**config.mk**
```make
export PLATFORM = asap7
export DESIGN_NAME = elevator_call_scheduler
export DESIGN_NICKNAME = d
export VERILOG_FILES = /design/src/rtl/elevator_pkg.sv /design/src/rtl/elevator_call_latch.sv /design/src/rtl/elevator_call_scheduler.sv
export SDC_FILE = /design/constraint.sdc
export NUM_CORES = 1
export LEC_CHECK = 0
export BUFFER_PORTS_ARGS = -buffer_cell BUFx2_ASAP7_75t_R
export CAP_MARGIN = 40
export CORE_ASPECT_RATIO = 0.5
export CORE_UTILIZATION = 50
export CORNER = BC
export CTS_BUF_LIST = BUFx8_ASAP7_75t_R
export CTS_CLUSTER_DIAMETER = 25
export DETAILED_ROUTE_END_ITERATION = 10
export PLACE_DENSITY = 0.74
export REMOVE_ABC_BUFFERS = 1
export SYNTH_ARGS = -nofsm -noshare
export SYNTH_HDL_FRONTEND = slang
export SYNTH_SLANG_ARGS = --single-unit
export TNS_END_PERCENT = 10
```
**constraint.sdc**
```tcl
# times in ps, capacitances in fF
create_clock -name clk -period 170 [get_ports clk]
set_input_delay 8.5 -clock clk [delete_from_list [all_inputs] [get_ports clk]]
set_output_delay 8.5 -clock clk [all_outputs]
set_load 2 [all_outputs]
```
**src/rtl/elevator_pkg.sv**
```systemverilog
// Shared types, call-bit layout and scheduling helpers for the elevator call scheduler.
package elevator_pkg;

  typedef enum logic [1:0] {
    FLOOR_NONE = 2'b00,
    FLOOR1     = 2'b01,
    FLOOR2     = 2'b10,
    FLOOR3     = 2'b11
  } floor_t;

  typedef enum logic [1:0] {
    DIR_NONE = 2'b00,
    DIR_UP   = 2'b01,
    DIR_DOWN = 2'b10
  } dir_t;

  typedef enum logic [1:0] {
    IDLE,
    DISPATCH,
    TRAVEL,
    DWELL
  } sched_state_t;

  // Call/lamp bit layout: {f3,f2,f1,d3,d2,u2,u1}
  localparam int NUM_CALLS = 7;
  localparam int LAMP_U1   = 0;
  localparam int LAMP_U2   = 1;
  localparam int LAMP_D2   = 2;
  localparam int LAMP_D3   = 3;
  localparam int LAMP_F1   = 4;
  localparam int LAMP_F2   = 5;
  localparam int LAMP_F3   = 6;

  // Groupings of call bits by floor and by kind
  localparam logic [NUM_CALLS-1:0] FLOOR1_CALLS = 7'b0010001;
  localparam logic [NUM_CALLS-1:0] FLOOR2_CALLS = 7'b0100110;
  localparam logic [NUM_CALLS-1:0] FLOOR3_CALLS = 7'b1001000;
  localparam logic [NUM_CALLS-1:0] CAR_CALLS    = 7'b1110000;
  localparam logic [NUM_CALLS-1:0] UP_CALLS     = 7'b0000011;
  localparam logic [NUM_CALLS-1:0] DOWN_CALLS   = 7'b0001100;
  localparam logic [NUM_CALLS-1:0] END_CALLS    = 7'b0001001;

  typedef struct packed {
    floor_t floor;
    dir_t   dir;
    dir_t   next_dir;
  } target_t;

  // Per-floor vectors use bit 0 = floor 1 .. bit 2 = floor 3
  function automatic floor_t lowest_floor(input logic [2:0] v);
    if (v[0])      return FLOOR1;
    else if (v[1]) return FLOOR2;
    else           return FLOOR3;
  endfunction

  function automatic floor_t highest_floor(input logic [2:0] v);
    if (v[2])      return FLOOR3;
    else if (v[1]) return FLOOR2;
    else           return FLOOR1;
  endfunction

  // SCAN target: keep going the current way, else reverse, else serve here
  function automatic target_t pick_target(input logic [NUM_CALLS-1:0] calls,
                                          input floor_t cur, input dir_t dir);
    logic [2:0] car, up, dn, any_call, here, above, below;
    logic [2:0] up_near, up_far, dn_near, dn_far;
    logic       go_up, go_down;
    target_t    t;
    car      = calls[LAMP_F3:LAMP_F1];
    up       = {1'b0, calls[LAMP_U2], calls[LAMP_U1]};
    dn       = {calls[LAMP_D3], calls[LAMP_D2], 1'b0};
    any_call = car | up | dn;
    case (cur)
      FLOOR1:  begin here = 3'b001; above = 3'b110; below = 3'b000; end
      FLOOR2:  begin here = 3'b010; above = 3'b100; below = 3'b001; end
      default: begin here = 3'b100; above = 3'b000; below = 3'b011; end
    endcase
    up_near = (car | up) & above;
    up_far  = dn & above;
    dn_near = (car | dn) & below;
    dn_far  = up & below;
    go_up   = |{up_near, up_far};
    go_down = |{dn_near, dn_far};

    t.floor    = cur;
    t.dir      = DIR_NONE;
    t.next_dir = dir;
    if (dir == DIR_NONE) begin
      if (!(|(any_call & here))) begin
        t.floor    = lowest_floor(any_call);
        t.dir      = (t.floor > cur) ? DIR_UP : DIR_DOWN;
        t.next_dir = t.dir;
      end
    end else if ((dir == DIR_UP && go_up) || (dir == DIR_DOWN && !go_down && go_up)) begin
      t.floor    = (|up_near) ? lowest_floor(up_near) : highest_floor(up_far);
      t.dir      = DIR_UP;
      t.next_dir = DIR_UP;
    end else if (go_down) begin
      t.floor    = (|dn_near) ? highest_floor(dn_near) : lowest_floor(dn_far);
      t.dir      = DIR_DOWN;
      t.next_dir = DIR_DOWN;
    end
    return t;
  endfunction

  // Calls satisfied by stopping at floor f while heading d
  function automatic logic [NUM_CALLS-1:0] served_mask(input logic [NUM_CALLS-1:0] calls,
                                                       input floor_t f, input dir_t d);
    logic [NUM_CALLS-1:0] at_floor, above, below, m;
    case (f)
      FLOOR1:  begin at_floor = FLOOR1_CALLS; above = FLOOR2_CALLS | FLOOR3_CALLS; below = '0; end
      FLOOR2:  begin at_floor = FLOOR2_CALLS; above = FLOOR3_CALLS; below = FLOOR1_CALLS; end
      default: begin at_floor = FLOOR3_CALLS; above = '0; below = FLOOR1_CALLS | FLOOR2_CALLS; end
    endcase
    case (d)
      DIR_UP: begin
        m = at_floor & (CAR_CALLS | UP_CALLS);
        if (!(|(calls & above))) m = m | (at_floor & DOWN_CALLS);
      end
      DIR_DOWN: begin
        m = at_floor & (CAR_CALLS | DOWN_CALLS);
        if (!(|(calls & below))) m = m | (at_floor & UP_CALLS);
      end
      default: m = at_floor;
    endcase
    return m | (at_floor & END_CALLS);
  endfunction

endpackage

```
**src/rtl/elevator_call_latch.sv**
```systemverilog
// Rising-edge detection and set/clear holding registers for the seven calls.
module elevator_call_latch
  import elevator_pkg::*;
(
  input  logic                 clk,
  input  logic                 rst_n,
  input  logic [NUM_CALLS-1:0] buttons,
  input  logic [NUM_CALLS-1:0] clr,
  output logic [NUM_CALLS-1:0] lamps
);

  logic [NUM_CALLS-1:0] btn_q;
  logic [NUM_CALLS-1:0] rise;

  assign rise = buttons & ~btn_q;

  // Track button history and hold calls; a same-cycle press beats the clear
  always_ff @(posedge clk or negedge rst_n) begin
    if (!rst_n) begin
      btn_q <= '0;
      lamps <= '0;
    end else begin
      // NOTE: non-blocking so every register here sees pre-edge values of the others.
      btn_q <= buttons;
      lamps <= (lamps & ~clr) | rise;
    end
  end

endmodule

```
**src/rtl/elevator_call_scheduler.sv**
```systemverilog
// SCAN call scheduler: latches calls, picks targets, and handshakes one command at a time.
module elevator_call_scheduler
  import elevator_pkg::*;
#(
  parameter int unsigned DWELL_CYCLES = 10
) (
  input  logic       clk,
  input  logic       rst_n,
  input  logic       u1,
  input  logic       u2,
  input  logic       d2,
  input  logic       d3,
  input  logic       f1,
  input  logic       f2,
  input  logic       f3,
  input  logic [1:0] fs,
  input  logic       cmd_ready,
  input  logic       arrive,
  output logic       cmd_valid,
  output logic [1:0] cmd_floor,
  output logic [1:0] cmd_dir,
  output logic [6:0] lamps
);

  localparam logic [7:0] DWELL_LOAD = 8'(DWELL_CYCLES - 1);

  sched_state_t         state;
  floor_t               cur_floor;
  floor_t               cmd_floor_r;
  dir_t                 cur_dir;
  dir_t                 cmd_dir_r;
  logic [7:0]           dwell_cnt;
  logic [NUM_CALLS-1:0] buttons;
  logic [NUM_CALLS-1:0] clr_mask;
  target_t              next_target;
  logic                 calls_pending;

  assign buttons       = {f3, f2, f1, d3, d2, u2, u1};
  assign calls_pending = |lamps;
  assign next_target   = pick_target(lamps, cur_floor, cur_dir);
  assign cmd_floor     = cmd_floor_r;
  assign cmd_dir       = cmd_dir_r;

  elevator_call_latch u_call_latch (
    .clk     (clk),
    .rst_n   (rst_n),
    .buttons (buttons),
    .clr     (clr_mask),
    .lamps   (lamps)
  );

  // Clear mask is only live on the arrive cycle of a trip
  always_comb begin
    // NOTE: default first so no path leaves clr_mask unassigned, avoiding a latch.
    clr_mask = '0;
    if (state == TRAVEL && arrive) clr_mask = served_mask(lamps, cmd_floor_r, cmd_dir_r);
  end

  // Last known floor; holds while the car is between floors
  always_ff @(posedge clk or negedge rst_n) begin
    if (!rst_n)              cur_floor <= FLOOR1;
    else if (fs != 2'b00)    cur_floor <= floor_t'(fs);
  end

  // Scheduler FSM with registered command outputs
  always_ff @(posedge clk or negedge rst_n) begin
    if (!rst_n) begin
      state       <= IDLE;
      cmd_valid   <= 1'b0;
      cmd_floor_r <= FLOOR1;
      cmd_dir_r   <= DIR_NONE;
      cur_dir     <= DIR_NONE;
      dwell_cnt   <= '0;
    end else begin
      case (state)
        IDLE: begin
          if (calls_pending) begin
            cmd_valid   <= 1'b1;
            cmd_floor_r <= next_target.floor;
            cmd_dir_r   <= next_target.dir;
            cur_dir     <= next_target.next_dir;
            state       <= DISPATCH;
          end
        end
        DISPATCH: begin
          if (cmd_ready) begin
            cmd_valid <= 1'b0;
            state     <= TRAVEL;
          end
        end
        TRAVEL: begin
          if (arrive) begin
            dwell_cnt <= DWELL_LOAD;
            state     <= DWELL;
          end
        end
        DWELL: begin
          if (dwell_cnt != 8'd0) begin
            dwell_cnt <= dwell_cnt - 8'd1;
          end else if (calls_pending) begin
            cmd_valid   <= 1'b1;
            cmd_floor_r <= next_target.floor;
            cmd_dir_r   <= next_target.dir;
            cur_dir     <= next_target.next_dir;
            state       <= DISPATCH;
          end else begin
            cur_dir <= DIR_NONE;
            state   <= IDLE;
          end
        end
        default: state <= IDLE;
      endcase
    end
  end

endmodule

```
# Word level (Yosys, flattened, before mapping)
# Cells that the tools add are included.
[totals]
regBits = 33
latchBits = 0
ramBits = 0
rom_bits = 0
input_bits = 13
output_inout_bits = 12
word_cells = 127
mem_count = 0
[classes]
add_sub_neg = 1
multipliers = 0
div = 0
order_cmp = 1
n_eq_ne = 16
shifts = 0
muxes = 56
bitwise = 18
n_reduce_logical = 26
[op_table]
columns = ["operator", "count"]
rows = [
  ["$mux W7", 7],
  ["$mux W2", 23],
  ["$pmux W7 S2", 3],
  ["$and A7 B7 Y7", 4],
  ["$mux W6", 4],
  ["$reduce_or A7 Y1", 3],
  ["$mux W8", 2],
  ["$pmux W2 S2", 4],
  ["$pmux W8 S2", 1],
  ["$not A7 Y7", 2],
  ["$or A7 B4 Y7", 2],
  ["$and A3 B3 Y3", 4],
  ["$eq A2 B2 Y1 const B", 6],
  ["$pmux W3 S2", 2],
  ["$pmux W6 S2", 1],
  ["$reduce_or A6 Y1", 2],
  ["$eq A2 B1 Y1 const B", 5],
  ["$ne A2 B2 Y1 const B", 5],
  ["$reduce_and A3 Y1", 3],
  ["$reduce_or A3 Y1", 3],
  ["$pmux W2 S4", 1],
  ["$reduce_bool A8 Y1", 1],
  ["$sub A8 B1 Y8 const B", 1],
  ["$mux W1", 7],
  ["other kinds (15)", 22],
]

# Longest topological paths before layout
# Gate-level depths: netlist of run 1.
[depth]
word_depth = 13
depth_mapped = 8
depth_no_buf = 5

# Hierarchy
# A second synthesis of run 1 with hierarchy kept.
[hier_totals]
hier_cells = 190
hier_area_um2 = 27.717
[by_module_without_submodules]
columns = ["mod", "instances", "cells_per_inst", "area_each_um2", "seq_area_each_um2"]
rows = [
  ["elevator_call_scheduler", 1, 154, 20.529, 7.203],
  ["elevator_call_latch", 1, 36, 7.188, 5.307],
]

# Least setup slack after synthesis of run 1
# Ideal clock, no wire load.
[synth_timing]
kind = "register to register"
startpoint = "register state[0]"
endpoint = "register cmd_floor_r[0], in the netlist cmd_floor[0]"
setup_ps = 14.6
t_arrival_ps = 174.6
required_time_ps = 155.4
path_slack_ps = -19.2
path_stages_with_launch = 9
n_path_buf = 3
synth_period_minus_slack_ps = 189.2
cell_sequence = "DFFASRHQNx1 BUFx6f OR2x2 BUFx6f AO32x1 OR2x2 BUFx6f AOI211x1 AO21x2"
[synth_via]
elab_chain_cells = 3
elab_cells_between_ends = 6
classes_between = "eq/ne: 2; mux: 1; reduce/logical: 3"
[synth_rtl]
columns = ["item", "line_no", "rtl"]
rows = [
  ["start, declared", "elevator_call_scheduler.sv:27", "sched_state_t state;"],
  ["start signal, assigned", "elevator_call_scheduler.sv:68", "state <= IDLE;"],
  ["start signal, assigned", "elevator_call_scheduler.sv:82", "state <= DISPATCH;"],
  ["start signal, assigned", "elevator_call_scheduler.sv:88", "state <= TRAVEL;"],
  ["$eq A2 B2 Y1 or $logic_not A2 Y1 (tied branches)", "elevator_call_scheduler.sv:75", "case (state)"],
  ["$ne A2 B2 Y1 (no line) or $reduce_bool A2 Y1 (tied branches)", "-", ""],
  ["$reduce_and A2 Y1 (no line)", "-", ""],
  ["end signal, assigned", "elevator_call_scheduler.sv:79", "cmd_floor_r <= next_target.floor;"],
  ["end signal, assigned", "elevator_call_scheduler.sv:102", "cmd_floor_r <= next_target.floor;"],
  ["end, declared", "elevator_call_scheduler.sv:29", "floor_t cmd_floor_r;"],
]
# Parallel ways exist; a longest one is shown, timed or not.
# A chain may end at the register's enable or synchronous reset.

# Worst setup path in the final report of run 1
[layout_timing]
startpoint = "register u_call_latch.lamps[4]"
endpoint = "register cmd_floor_r[0], in the netlist cmd_floor[0]"
[layout_via]
elab_chain_cells = 12
elab_cells_between_ends = 30
classes_between = "mux: 13; bitwise: 6; reduce/logical: 11"
[layout_rtl]
columns = ["item", "line_no", "rtl"]
rows = [
  ["start, declared", "elevator_call_latch.sv:9", "output logic [NUM_CALLS-1:0] lamps"],
  ["start signal, assigned", "elevator_call_latch.sv:25", "lamps <= (lamps & ~clr) | rise;"],
  ["$or A3 B3 Y3", "elevator_pkg.sv:80", "dn_near = (car | dn) & below;"],
  ["$and A3 B3 Y3", "elevator_pkg.sv:80", ""],
  ["$reduce_or A6 Y1", "elevator_pkg.sv:83", "go_down = |{dn_near, dn_far};"],
  ["$logic_not A1 Y1", "elevator_pkg.sv:94", "end else if ((dir == DIR_UP && go_up) || (dir == DIR_DOWN && !go_down && go_up)) begin"],
  ["$logic_and A1 B1 Y1 (2 in a row)", "elevator_pkg.sv:94", ""],
  ["$logic_or A1 B1 Y1", "elevator_pkg.sv:94", ""],
  ["$mux W6", "elevator_pkg.sv:94", ""],
  ["$mux W6", "elevator_pkg.sv:88", "if (dir == DIR_NONE) begin"],
  ["$mux W2 (*)", "elevator_call_scheduler.sv:77, elevator_call_scheduler.sv:100", ""],
  ["$mux W2", "elevator_call_scheduler.sv:98", "if (dwell_cnt != 8'd0) begin"],
  ["$pmux W2 S2 (*)", "elevator_call_scheduler.sv:75", ""],
]
# Every way passes the cells marked *; elsewhere a longest branch is shown, timed or not. The select of a mux whose other input is x is not followed.

==> results of run 1 <==
-- stage by stage --
stage | setup TNS (ps) | util [%] | area [sq um] | setup WS [ps] | cells
4_1_cts | -5.66 | 72.2 | 39.4 | -3.29 | 361
6_report | -7.10 | 74.1 | 40.4 | -4.57 | 367
5_1_grt | -24.7 | 74.1 | 40.4 | -8.00 | 367
3_5_place_dp | -35.9 | 64.7 | 35.3 | -7.00 | 319
2_1_floorplan | -253 | - | 28.9 | -29.4 | 217
3_3_place_gp | -7.49 | 64.7 | 35.3 | -3.23 | 319
-- worst max-delay path: stages, from the launching register on --
cell and delay, ps:
DFFASRHQNx1 53, AND2x4 25, AO32x1 26, BUFx3 17, OA21x2 18, AO31x2 14, AO21x2 17
-- where the power goes --
| group | switching, mW | total [mW] | internal, mW | leakage (nW) |
|---|---|---|---|---|
| clock network | 0.102 | 0.237 | 0.135 | 0.794 |
| registers | 0.0693 | 0.455 | 0.385 | 3.95 |
| logic | 0.425 | 0.909 | 0.483 | 18.6 |
| total | 0.596 | 1.60 | 1.00 | 23.4 |
-- cell type report --
type,instances,share of cell area [%]
tap,38,2.74
inverter,25,2.78
tie,33,3.57
multi-input combinational,127,36.5
clock inverter,1,0.144
clock buffer,5,2.16
sequential,33,30.9
timing repair buffer,105,21.1
-- layer usage --
metal | part of all wire [%] | track usage (%)
M2 | 37 | 17.9
M6 | 0 | 0
M4 | 9.0 | 3.05
M5 | 3.0 | 2.59
M3 | 51 | 18.6
M7 | 0 | 0
-- cell usage in the layout, fill, tap and decap left out, drive strengths merged --
cell and n:
OAI22 1, AND4 4, OA211 5, NAND2 9
AOI221 2, OR2 6, AO22 8, XOR2 2
AOI211 3, DFFASRHQN 33, AND2 8, INV 26
OR4 1, AO221 3, AO31 2, AO21 18
NAND3 1, AOI21 8, NOR2 5, XNOR2 1
AO32 3, OAI21 5, AND5 1, OR3 8
OA21 5, TIEHI 33, BUF 110, NOR3 1
AND3 15, AOI22 2
-- flip-flops by register name, indices dropped and copies added, names as in the netlist --
register            cells
cmd_dir                 2
cmd_floor               2
cmd_valid               1
cur_dir                 2
cur_floor               2
dwell_cnt               8
state                   2
u_call_latch.btn_q      7
u_call_latch.lamps      7
-- cell usage after synthesis --
library cell  number  area, sq um
AOI22x1            2        0.292
OR3x1              7        0.612
NOR2x1             5        0.437
AOI221x1           2        0.408
AND5x1             1        0.117
OR4x1              1        0.102
BUFx6f             4        0.583
OA21x2             5        0.510
OAI21x1            5        0.583
NOR3x1             1        0.160
AOI211x1           3        0.525
AO32x1             3        0.350
INVx2              1       0.0583
AO22x2             1        0.146
AO22x1             7        0.919
OA211x2            5        0.583
AND2x4             1        0.146
AND2x6             1        0.175
AO31x2             2        0.467
DFFASRHQNx1       33         12.5
AND2x2             6        0.525
BUFx2              5        0.365
OR3x2              1        0.102
NAND3x1            1        0.160
TIEHIx1            1       0.0437
AND4x1             4        0.408
AO21x1            17         1.49
INVx1             24         1.05
OAI22x1            1        0.146
AOI21x1            7        0.816
OR2x4              1        0.117
AO221x1            3        0.437
XNOR2x2            1        0.160
AO21x2             1        0.102
XOR2x2             2        0.321
BUFx3              2        0.175
NAND2x1            9        0.787
AND3x1            15         1.31
OR2x2              5        0.437
-- kinds of logic after synthesis --
group | after synthesis | synth area share, %
compound gates | 64 | 27.1
simple gates | 59 | 19.6
buf+inv | 36 | 7.79
flops | 33 | 43.7
xor+xnor | 3 | 1.68
other cells | 1 | 0.153
-- timing repair --
action,CTS,global route
setup endpoints to repair,9,10
hold buffers,30,0
resized for setup,6,10
setup buffers,5,6
pin swaps,2,7
endpoints found under the hold margin,42,0
gates cloned,1,0
-- worst max path at each step --
| stage | start | end | slack [ps] | cells past startpoint |
|---|---|---|---|---|
| detailed placement | u_call_latch.lamps[1]$_DFF_PN0_ | cmd_floor[0]$_DFFE_PN1P_ | -7 | 6 |
| global placement | u_call_latch.lamps[1]$_DFF_PN0_ | cmd_floor[0]$_DFFE_PN1P_ | -3 | 6 |
| global route | u_call_latch.lamps[4]$_DFF_PN0_ | cmd_floor[0]$_DFFE_PN1P_ | -8 | 6 |
| CTS | u_call_latch.lamps[0]$_DFF_PN0_ | cmd_floor[0]$_DFFE_PN1P_ | -3 | 5 |
| finish | u_call_latch.lamps[4]$_DFF_PN0_ | cmd_floor[0]$_DFFE_PN1P_ | -5 | 6 |
| floorplan | state[0]$_DFFE_PN0P_ | dwell_cnt[6]$_DFFE_PN0P_ | -29 | 5 |
==> impl_metrics.yaml, run 1 <==
floorplanning:
  die_w_microns: 12.7
  core_sq_um: 54.6
  num_io_pins: 25
  row_count: 19
  die_area_sq_um: 93.4
  start_util_pct: 52.5
  die-height_microns: 7.35
hold_path:
  min_path_type: "in2reg"
  min_from: "fs[1]"
  whs_endpoint: "cur_floor[0]$_DFFE_PN1P_"
  hold_depth: 4
grt:
  grt_pass1_wl_mm: 1.01
  grt_max_degree: 23
  grt_pass1_vias: 2237
  grt_use_total_pct: 8.64
  grt-ovfl-total: 0
route:
  wire_per_inst_microns: 1.72
  wl_m2_microns: 234
  firstDrtPassIters: 3
  vias: 2366
  via_per_inst: 6.45
  dr_wl_m4_microns: 57
  drt_iter0_markers: 46
  antenna_left: 0
  drc: 0
  routed_wl_microns: 630
  wl_m3_microns: 319
cells_and_area:
  drive_gt1_share_pct: 46.8
  regArea_sq_um: 12.5
  nFillCells: 246
  multi_input_area_sq_um: 14.8
  final_net_count: 343
  num_antenna_cells: 0
  syn_to_final_growth_pct: 41.2
timing:
  fin_crit_sh_pct: 103
  fin_hold_ws_ps: 5.12
  rsz0062_at_grt: "true"
  setup_ws_ps: -4.57
  tightest_slew_ps: 69.0
  final.min_clock_period_ps: 175
  relSlewSlack_pct: 78.4
  timing.fmax_ghz: 5.73
  fin_skew_ps: 1.60
  hold_violations: 0
  final_max_slew_viol_count: 0
  setup_viol: 3
clock_tree:
  cts.sinks: 33
  tritoncts: "done"
  clk_path_buf_depth: 2
  clk_pin_slew_ps: 11
  clockRootBuffer: "BUFx8"
  cts_buffers: 5
  cts_max_level: 2
  insertion_delay_ps: 36
logic_synthesis:
  ys_ff_latch: 33
  synth-warning-count: 1
  avgSynthCellArea_sq_um: 0.146
  ys_types: 39
  postSynthCellCount: 196
  synth_area_sq_um: 28.6
  yosysSeqAreaShare_pct: 43.7
outcome:
  status: "finished, violations left"
  violations: "negative setup slack"
setup_path:
  r2r_cells: 6
  cp-end-kind: "flop"
  crit_type: "reg2reg"
  worstPathMaxFanout: 6
  r2r_start: "u_call_latch.lamps[4]$_DFF_PN0_"
  arrival_ps: 207
  rrSetupSlack_ps: -5
  worstReg2RegEnd: "cmd_floor[0]$_DFFE_PN1P_"
  startpoint_type: "flop"
  required_ps: 202
placed_design:
  detailed_place_hpwl_microns: 460
  gp_congestion: 0.533
  io_buffers: 24
pwr:
  powerDensity_nw_per_um2: 39600
  ir_drop_mv: 17.3
  p_leak_nw: 23.4
  p_total_mw: 1.60
flow_run:
  drv_cap: 0
Power figures use the tool's default switching activity.
==> run 2, diff against run 1 <==
==> constraint.sdc (replaced) <==
# times in ps, capacitances in fF
create_clock -name clk -period 170 [get_ports clk]
set_input_delay 17 -clock clk [delete_from_list [all_inputs] [get_ports clk]]
set_output_delay 17 -clock clk [all_outputs]
set_load 2 [all_outputs]
==> run 2 against run 1 <==
The run still ends with negative setup slack unresolved; global-route usage is 0.16 points lower; total power grew 2.8%; die area did not move; core utilization decreased by 0.53 points; clock-buffer cell count grew 2; via count is 0.76% higher; routed wire length shrank 0.63%; combinational power shrank 2%; flip-flop and latch count stayed put; hold slack worse by 1.8 ps; first-iteration DRC count is 28% higher; clock power increased by 24%; critical endpoint unchanged.
==> impl_metrics.yaml, run 2 (synthesis gave the netlist of run 1 again) <==
floorplanning:
  num_io_pins: 25
  row_count: 19
  die-height_microns: 7.35
  die_area_sq_um: 93.4
  core_sq_um: 54.6
  die_w_microns: 12.7
  start_util_pct: 52.5
clock_tree:
  clockRootBuffer: "BUFx8"
  insertion_delay_ps: 36
  clk_pin_slew_ps: 11
  cts_buffers: 5
  cts_max_level: 2
  cts.sinks: 33
  clk_path_buf_depth: 2
  tritoncts: "done"
timing:
  final.min_clock_period_ps: 175
  final_max_slew_viol_count: 0
  timing.fmax_ghz: 5.70
  setup_ws_ps: -5.34
  hold_violations: 0
  tightest_slew_ps: 90.3
  fin_crit_sh_pct: 103
  relSlewSlack_pct: 71.8
  setup_tns_ps: -20.1
  fin_hold_ws_ps: 3.31
  setup_viol: 6
  fin_skew_ps: 1.53
  rsz0062_at_grt: "true"
route:
  vias: 2384
  firstDrtPassIters: 3
  routed_wl_microns: 626
  wire_per_inst_microns: 1.74
  drc: 0
  via_per_inst: 6.64
  wl_m2_microns: 227
  wl_m3_microns: 322
  top_layer_used: "M5"
  drt_iter0_markers: 59
  antenna_left: 0
  dr_wl_m4_microns: 57
setup_path:
  cp-end-kind: "flop"
  crit_type: "reg2reg"
  arrival_ps: 198
  r2r_start: "u_call_latch.lamps[2]$_DFF_PN0_"
  cp_slowest_cell: "DFFASRHQNx1"
  startpoint_type: "flop"
  crit_path_frequent_cell: "BUFx3"
  worst_path_largest_cell_delay_ps: 45
  crit_start: "u_call_latch.lamps[2]$_DFF_PN0_"
  path_cells: "BUFx3 > NAND3x2 > BUFx3 > AO32x1 > AOI22x1 > AO31x2 > AO21x2"
  worstPathMaxFanout: 5
  required_ps: 193
outcome:
  status: "finished, violations left"
  violations: "negative setup slack"
cells_and_area:
  multi_input_area_sq_um: 14.8
  syn_to_final_growth_pct: 40.2
  nFillCells: 253
  largestRegisters: "dwell_cnt: 8 flops, u_call_latch.btn_q: 7 flops, u_call_latch.lamps: 7 flops"
  largest_reg_flops: 8
  final_common_cell: "BUFx3"
  num_antenna_cells: 0
  fin_area_sq_um: 40.1
  drive_gt1_share_pct: 45.2
  layout_common_cells: "BUFx3 (53), BUFx2 (42), DFFASRHQNx1 (33), TIEHIx1 (33), INVx1 (24)"
  regArea_sq_um: 12.5
  final_net_count: 333
  top_register: "dwell_cnt"
placed_design:
  dpl-instance-area_sq_um: 35.4
  detailed_place_hpwl_microns: 433
  gp_congestion: 0.559
  io_buffers: 24
pwr:
  p_total_mw: 1.64
  p_leak_nw: 23.4
  powerDensity_nw_per_um2: 41000
  ir_drop_mv: 18.2
flow_run:
  drv_cap: 0
grt:
  grt_pass1_wl_mm: 1.00
  grt-ovfl-total: 0
  grt_max_degree: 27
  grt_pass1_vias: 2222
  grt_use_total_pct: 8.48
hold_path:
  min_path_type: "in2async"
[run 2: cell count changes in the layout (fill, tap and decap cells not counted), sizes merged]
cell,change
BUF,-7
AOI21,-1
[run 2: per-layer routing]
metal / vias up / track usage, %
M3: 150 / 18.3
M1: 903 / -
M7: - / 0
M6: 0 / 0
M4: 19 / 2.67
M2: 1312 / 18.0
M5: 0 / 2.26
[run 2: final timing paths]
path / slack [ps] / endpoint / depth (start not counted)
worst max-delay path: -5 / cmd_floor[0]$_DFFE_PN1P_ / 7
worst min-delay path: 3 / u_call_latch.btn_q[4]$_DFF_PN0_ / 2
worst max register to register: -5 / cmd_floor[0]$_DFFE_PN1P_ / 7
worst min register to register: 41 / u_call_latch.lamps[5]$_DFF_PN0_ / 1
max in group asynchronous: 116 / u_call_latch.lamps[1]$_DFF_PN0_ / 3
min in group clk: 4 / u_call_latch.btn_q[0]$_DFF_PN0_ / 3
[run 2: repair_timing]
item | 4_1_cts | 5_1_grt
endpoints found under the hold margin | 39 | 0
hold buffers | 18 | 0
setup buffers | 6 | 7
endpoints found under the setup margin | 6 | 10
gates resized for setup | 3 | 11
pin swaps | 1 | 7
[run 2: per-stage QoR]
step / utilization [%] / setup WS [ps] / std cells
floorplan: - / -29.4 / 217
detailed placement: 64.9 / -4.19 / 320
global placement: 64.9 / -1.42 / 320
global route: 73.6 / -6.62 / 359
CTS: 70.9 / -2.52 / 352
finish: 73.6 / -5.34 / 359
[run 2: layout make-up]
| cell class | count | share of cell area [%] |
|---|---|---|
| inverters | 25 | 2.76 |
| flip-flops and latches | 33 | 31.2 |
| multi-input cells | 126 | 37.0 |
| tie cells | 33 | 3.60 |
| well taps | 38 | 2.76 |
| clock inverters | 1 | 0.145 |
| repair buffers | 96 | 19.5 |
| clock buffers | 7 | 3.05 |
[run 2: power breakdown]
group,switching (mW),internal [mW]
combinational,0.417,0.477
clock,0.108,0.187
sequential,0.0698,0.385
[run 2: critical path, delay by kind of cell, from the launching register on]
family                 cells  cell delay (ps)
AOI/OAI and AO/OA          4               68
and+or+nand+nor            1                9
DFF                        1               45
buffers and inverters      2               38
==> run 3, diff against run 2 <==
--- a/config.mk
+++ b/config.mk
@@ -13,7 +13,7 @@
 export CTS_BUF_LIST = BUFx8_ASAP7_75t_R
 export CTS_CLUSTER_DIAMETER = 25
 export DETAILED_ROUTE_END_ITERATION = 10
-export PLACE_DENSITY = 0.74
+export PLACE_DENSITY = 0.82
 export REMOVE_ABC_BUFFERS = 1
 export SYNTH_ARGS = -nofsm -noshare
 export SYNTH_HDL_FRONTEND = slang
==> run 3 against run 2 <==
Largest power group unchanged; non-clock buffer count shrank 7; clock power down 5%; global-route usage about the same; core utilization down 2.0 points; register-to-register slack is essentially flat; clock-buffer cell count decreased by 1; worst setup slack better by 0.91 ps; fmax up 0.52%; flip-flop and latch count did not move; die area unchanged; first-iteration DRC count is 42% lower; via count is 3.4% lower; the flow still finishes with violations (negative setup slack).
==> impl_metrics.yaml, run 3 (synthesis gave the netlist of run 1 again) <==
outcome:
  status: "finished, violations left"
  violations: "negative setup slack"
timing:
  setup_ws_ps: -4.43
  setup_viol: 8
  rsz0062_at_grt: "true"
  hold_violations: 0
  relSlewSlack_pct: 76.9
  final_max_slew_viol_count: 0
  fin_skew_ps: 2.18
  tightest_slew_ps: 74.0
  timing.fmax_ghz: 5.73
  setup_tns_ps: -20.4
  fin_crit_sh_pct: 103
  final.min_clock_period_ps: 174
clock_tree:
  clk_path_buf_depth: 2
  cts_max_level: 2
  tritoncts: "done"
  clk_pin_slew_ps: 12
  cts_buffers: 5
  clockRootBuffer: "BUFx8"
  insertion_delay_ps: 36
  cts.sinks: 33
cells_and_area:
  largestRegisters: "dwell_cnt: 8 flops, u_call_latch.btn_q: 7 flops, u_call_latch.lamps: 7 flops"
  final_common_cell: "BUFx3"
  nFillCells: 256
  drive_gt1_share_pct: 42.7
  layout_common_cells: "BUFx3 (43), BUFx2 (42), DFFASRHQNx1 (33), TIEHIx1 (33), INVx1 (24)"
  num_antenna_cells: 0
  post-route-util_pct: 71.5
  regArea_sq_um: 12.5
  final_net_count: 326
  finalNonFillerCells: 352
  largest_reg_flops: 8
  syn_to_final_growth_pct: 36.4
  top_register: "dwell_cnt"
  multi_input_area_sq_um: 14.3
setup_path:
  startpoint_type: "flop"
  required_ps: 193
  arrival_ps: 197
  cp-end-kind: "flop"
  path_buf_inv: 0
  cp_top_family: "simple AND/OR/NAND/NOR gates"
  worstPathMaxFanout: 8
  cp_slowest_cell: "DFFASRHQNx1"
  path_cells: "OR2x2 > AOI21x1 > AND3x4 > AND3x1 > AO21x1"
  worst_path_largest_cell_delay_ps: 52
  crit_start: "state[1]$_DFFE_PN0P_"
  r2r_start: "state[1]$_DFFE_PN0P_"
  crit_type: "reg2reg"
floorplanning:
  start_util_pct: 52.5
  die-height_microns: 7.35
  die_area_sq_um: 93.4
  num_io_pins: 25
  die_w_microns: 12.7
  core_sq_um: 54.6
  row_count: 19
route:
  antenna_left: 0
  via_per_inst: 6.55
  drc: 0
  vias: 2304
  drt_iter0_markers: 34
  routed_wl_microns: 601
  firstDrtPassIters: 3
  wire_per_inst_microns: 1.71
pwr:
  p_leak_nw: 22.6
  p_seq_share_pct: 28.7
  internal-power_mw: 1.01
  p_comb_share_pct: 53.8
  ir_drop_mv: 15.7
  p_sw_share_pct: 36.6
  p_total_mw: 1.59
  p_switching_uw: 583
  clkPwrFrac_pct: 17.6
  powerDensity_nw_per_um2: 40800
placed_design:
  detailed_place_hpwl_microns: 453
  io_buffers: 24
  gp_congestion: 0.544
  dp.cells: 321
grt:
  grt_pass1_vias: 2183
  grt-ovfl-total: 0
  grt_use_total_pct: 8.45
  grt_max_degree: 24
  grt_pass1_wl_mm: 1.01
flow_run:
  drv_cap: 0
hold_path:
  min_path_type: "in2async"
==> run 3: final cells by class <==
cell class | count | share of cell area, %
Inverter | 25 | 2.84
Tie cell | 33 | 3.70
Timing Repair Buffer | 89 | 19.0
Clock inverter | 2 | 0.411
Clock buffer | 6 | 2.69
Sequential cell | 33 | 32.0
Tap cell | 38 | 2.84
Multi-Input combinational cell | 126 | 36.5
==> run 3: path summary, 6_finish.rpt <==
kind                                                        end  slack, ps  cells past startpoint
worst max-delay path                   dwell_cnt[6]$_DFFE_PN0P_         -4                      5
worst min-delay path            u_call_latch.btn_q[4]$_DFF_PN0_          2                      2
worst max register to register         dwell_cnt[6]$_DFFE_PN0P_         -4                      5
worst min register to register  u_call_latch.lamps[6]$_DFF_PN0_         41                      1
max in group asynchronous                 cmd_valid$_DFFE_PN0P_        115                      3
min in group clk                       cur_floor[0]$_DFFE_PN1P_          2                      3
==> run 3: stage by stage <==
step / area, sq um / setup WS [ps] / hold slack [ps]
after floorplan: 28.9 / -29.4 / -8.79
after global placement: 35.7 / -5.80 / 18.9
after detailed placement: 35.7 / -9.83 / 19.1
after CTS: 38.9 / -3.62 / 2.05
after global routing: 39.0 / -8.53 / 2.65
final: 39.0 / -4.43 / 1.84
==> run 3: timing repair <==
| item | 4_1_cts | 5_1_grt |
|---|---|---|
| setup buffers | 5 | 0 |
| setup endpoints to repair | 8 | 18 |
| gates resized for setup | 7 | 1 |
| hold buffers | 18 | 0 |
| endpoints found under the hold margin | 36 | 0 |
| pin swaps | 3 | 8 |
==> run 3: metal layers <==
layer | GRT usage (%) | vias up | share of wire, % | routed length [microns]
M7 | 0 | - | 0 | 0
M6 | 0 | 0 | 0 | 0
M5 | 2.02 | 0 | 2.5 | 15
M4 | 2.41 | 18 | 8.5 | 51
M3 | 18.4 | 117 | 52 | 312
M2 | 18.2 | 1279 | 37 | 221
M1 | - | 890 | - | -
==> run 3: power by group through the flow <==
stage          sequential (mW)  clock, mW  combinational (mW)
2_1_floorplan            0.491          0               0.499
3_3_place_gp             0.458          0               0.773
3_5_place_dp             0.460          0               0.787
4_1_cts                  0.455      0.280               0.847
5_1_grt                  0.462      0.289               0.889
6_report                 0.456      0.279               0.856
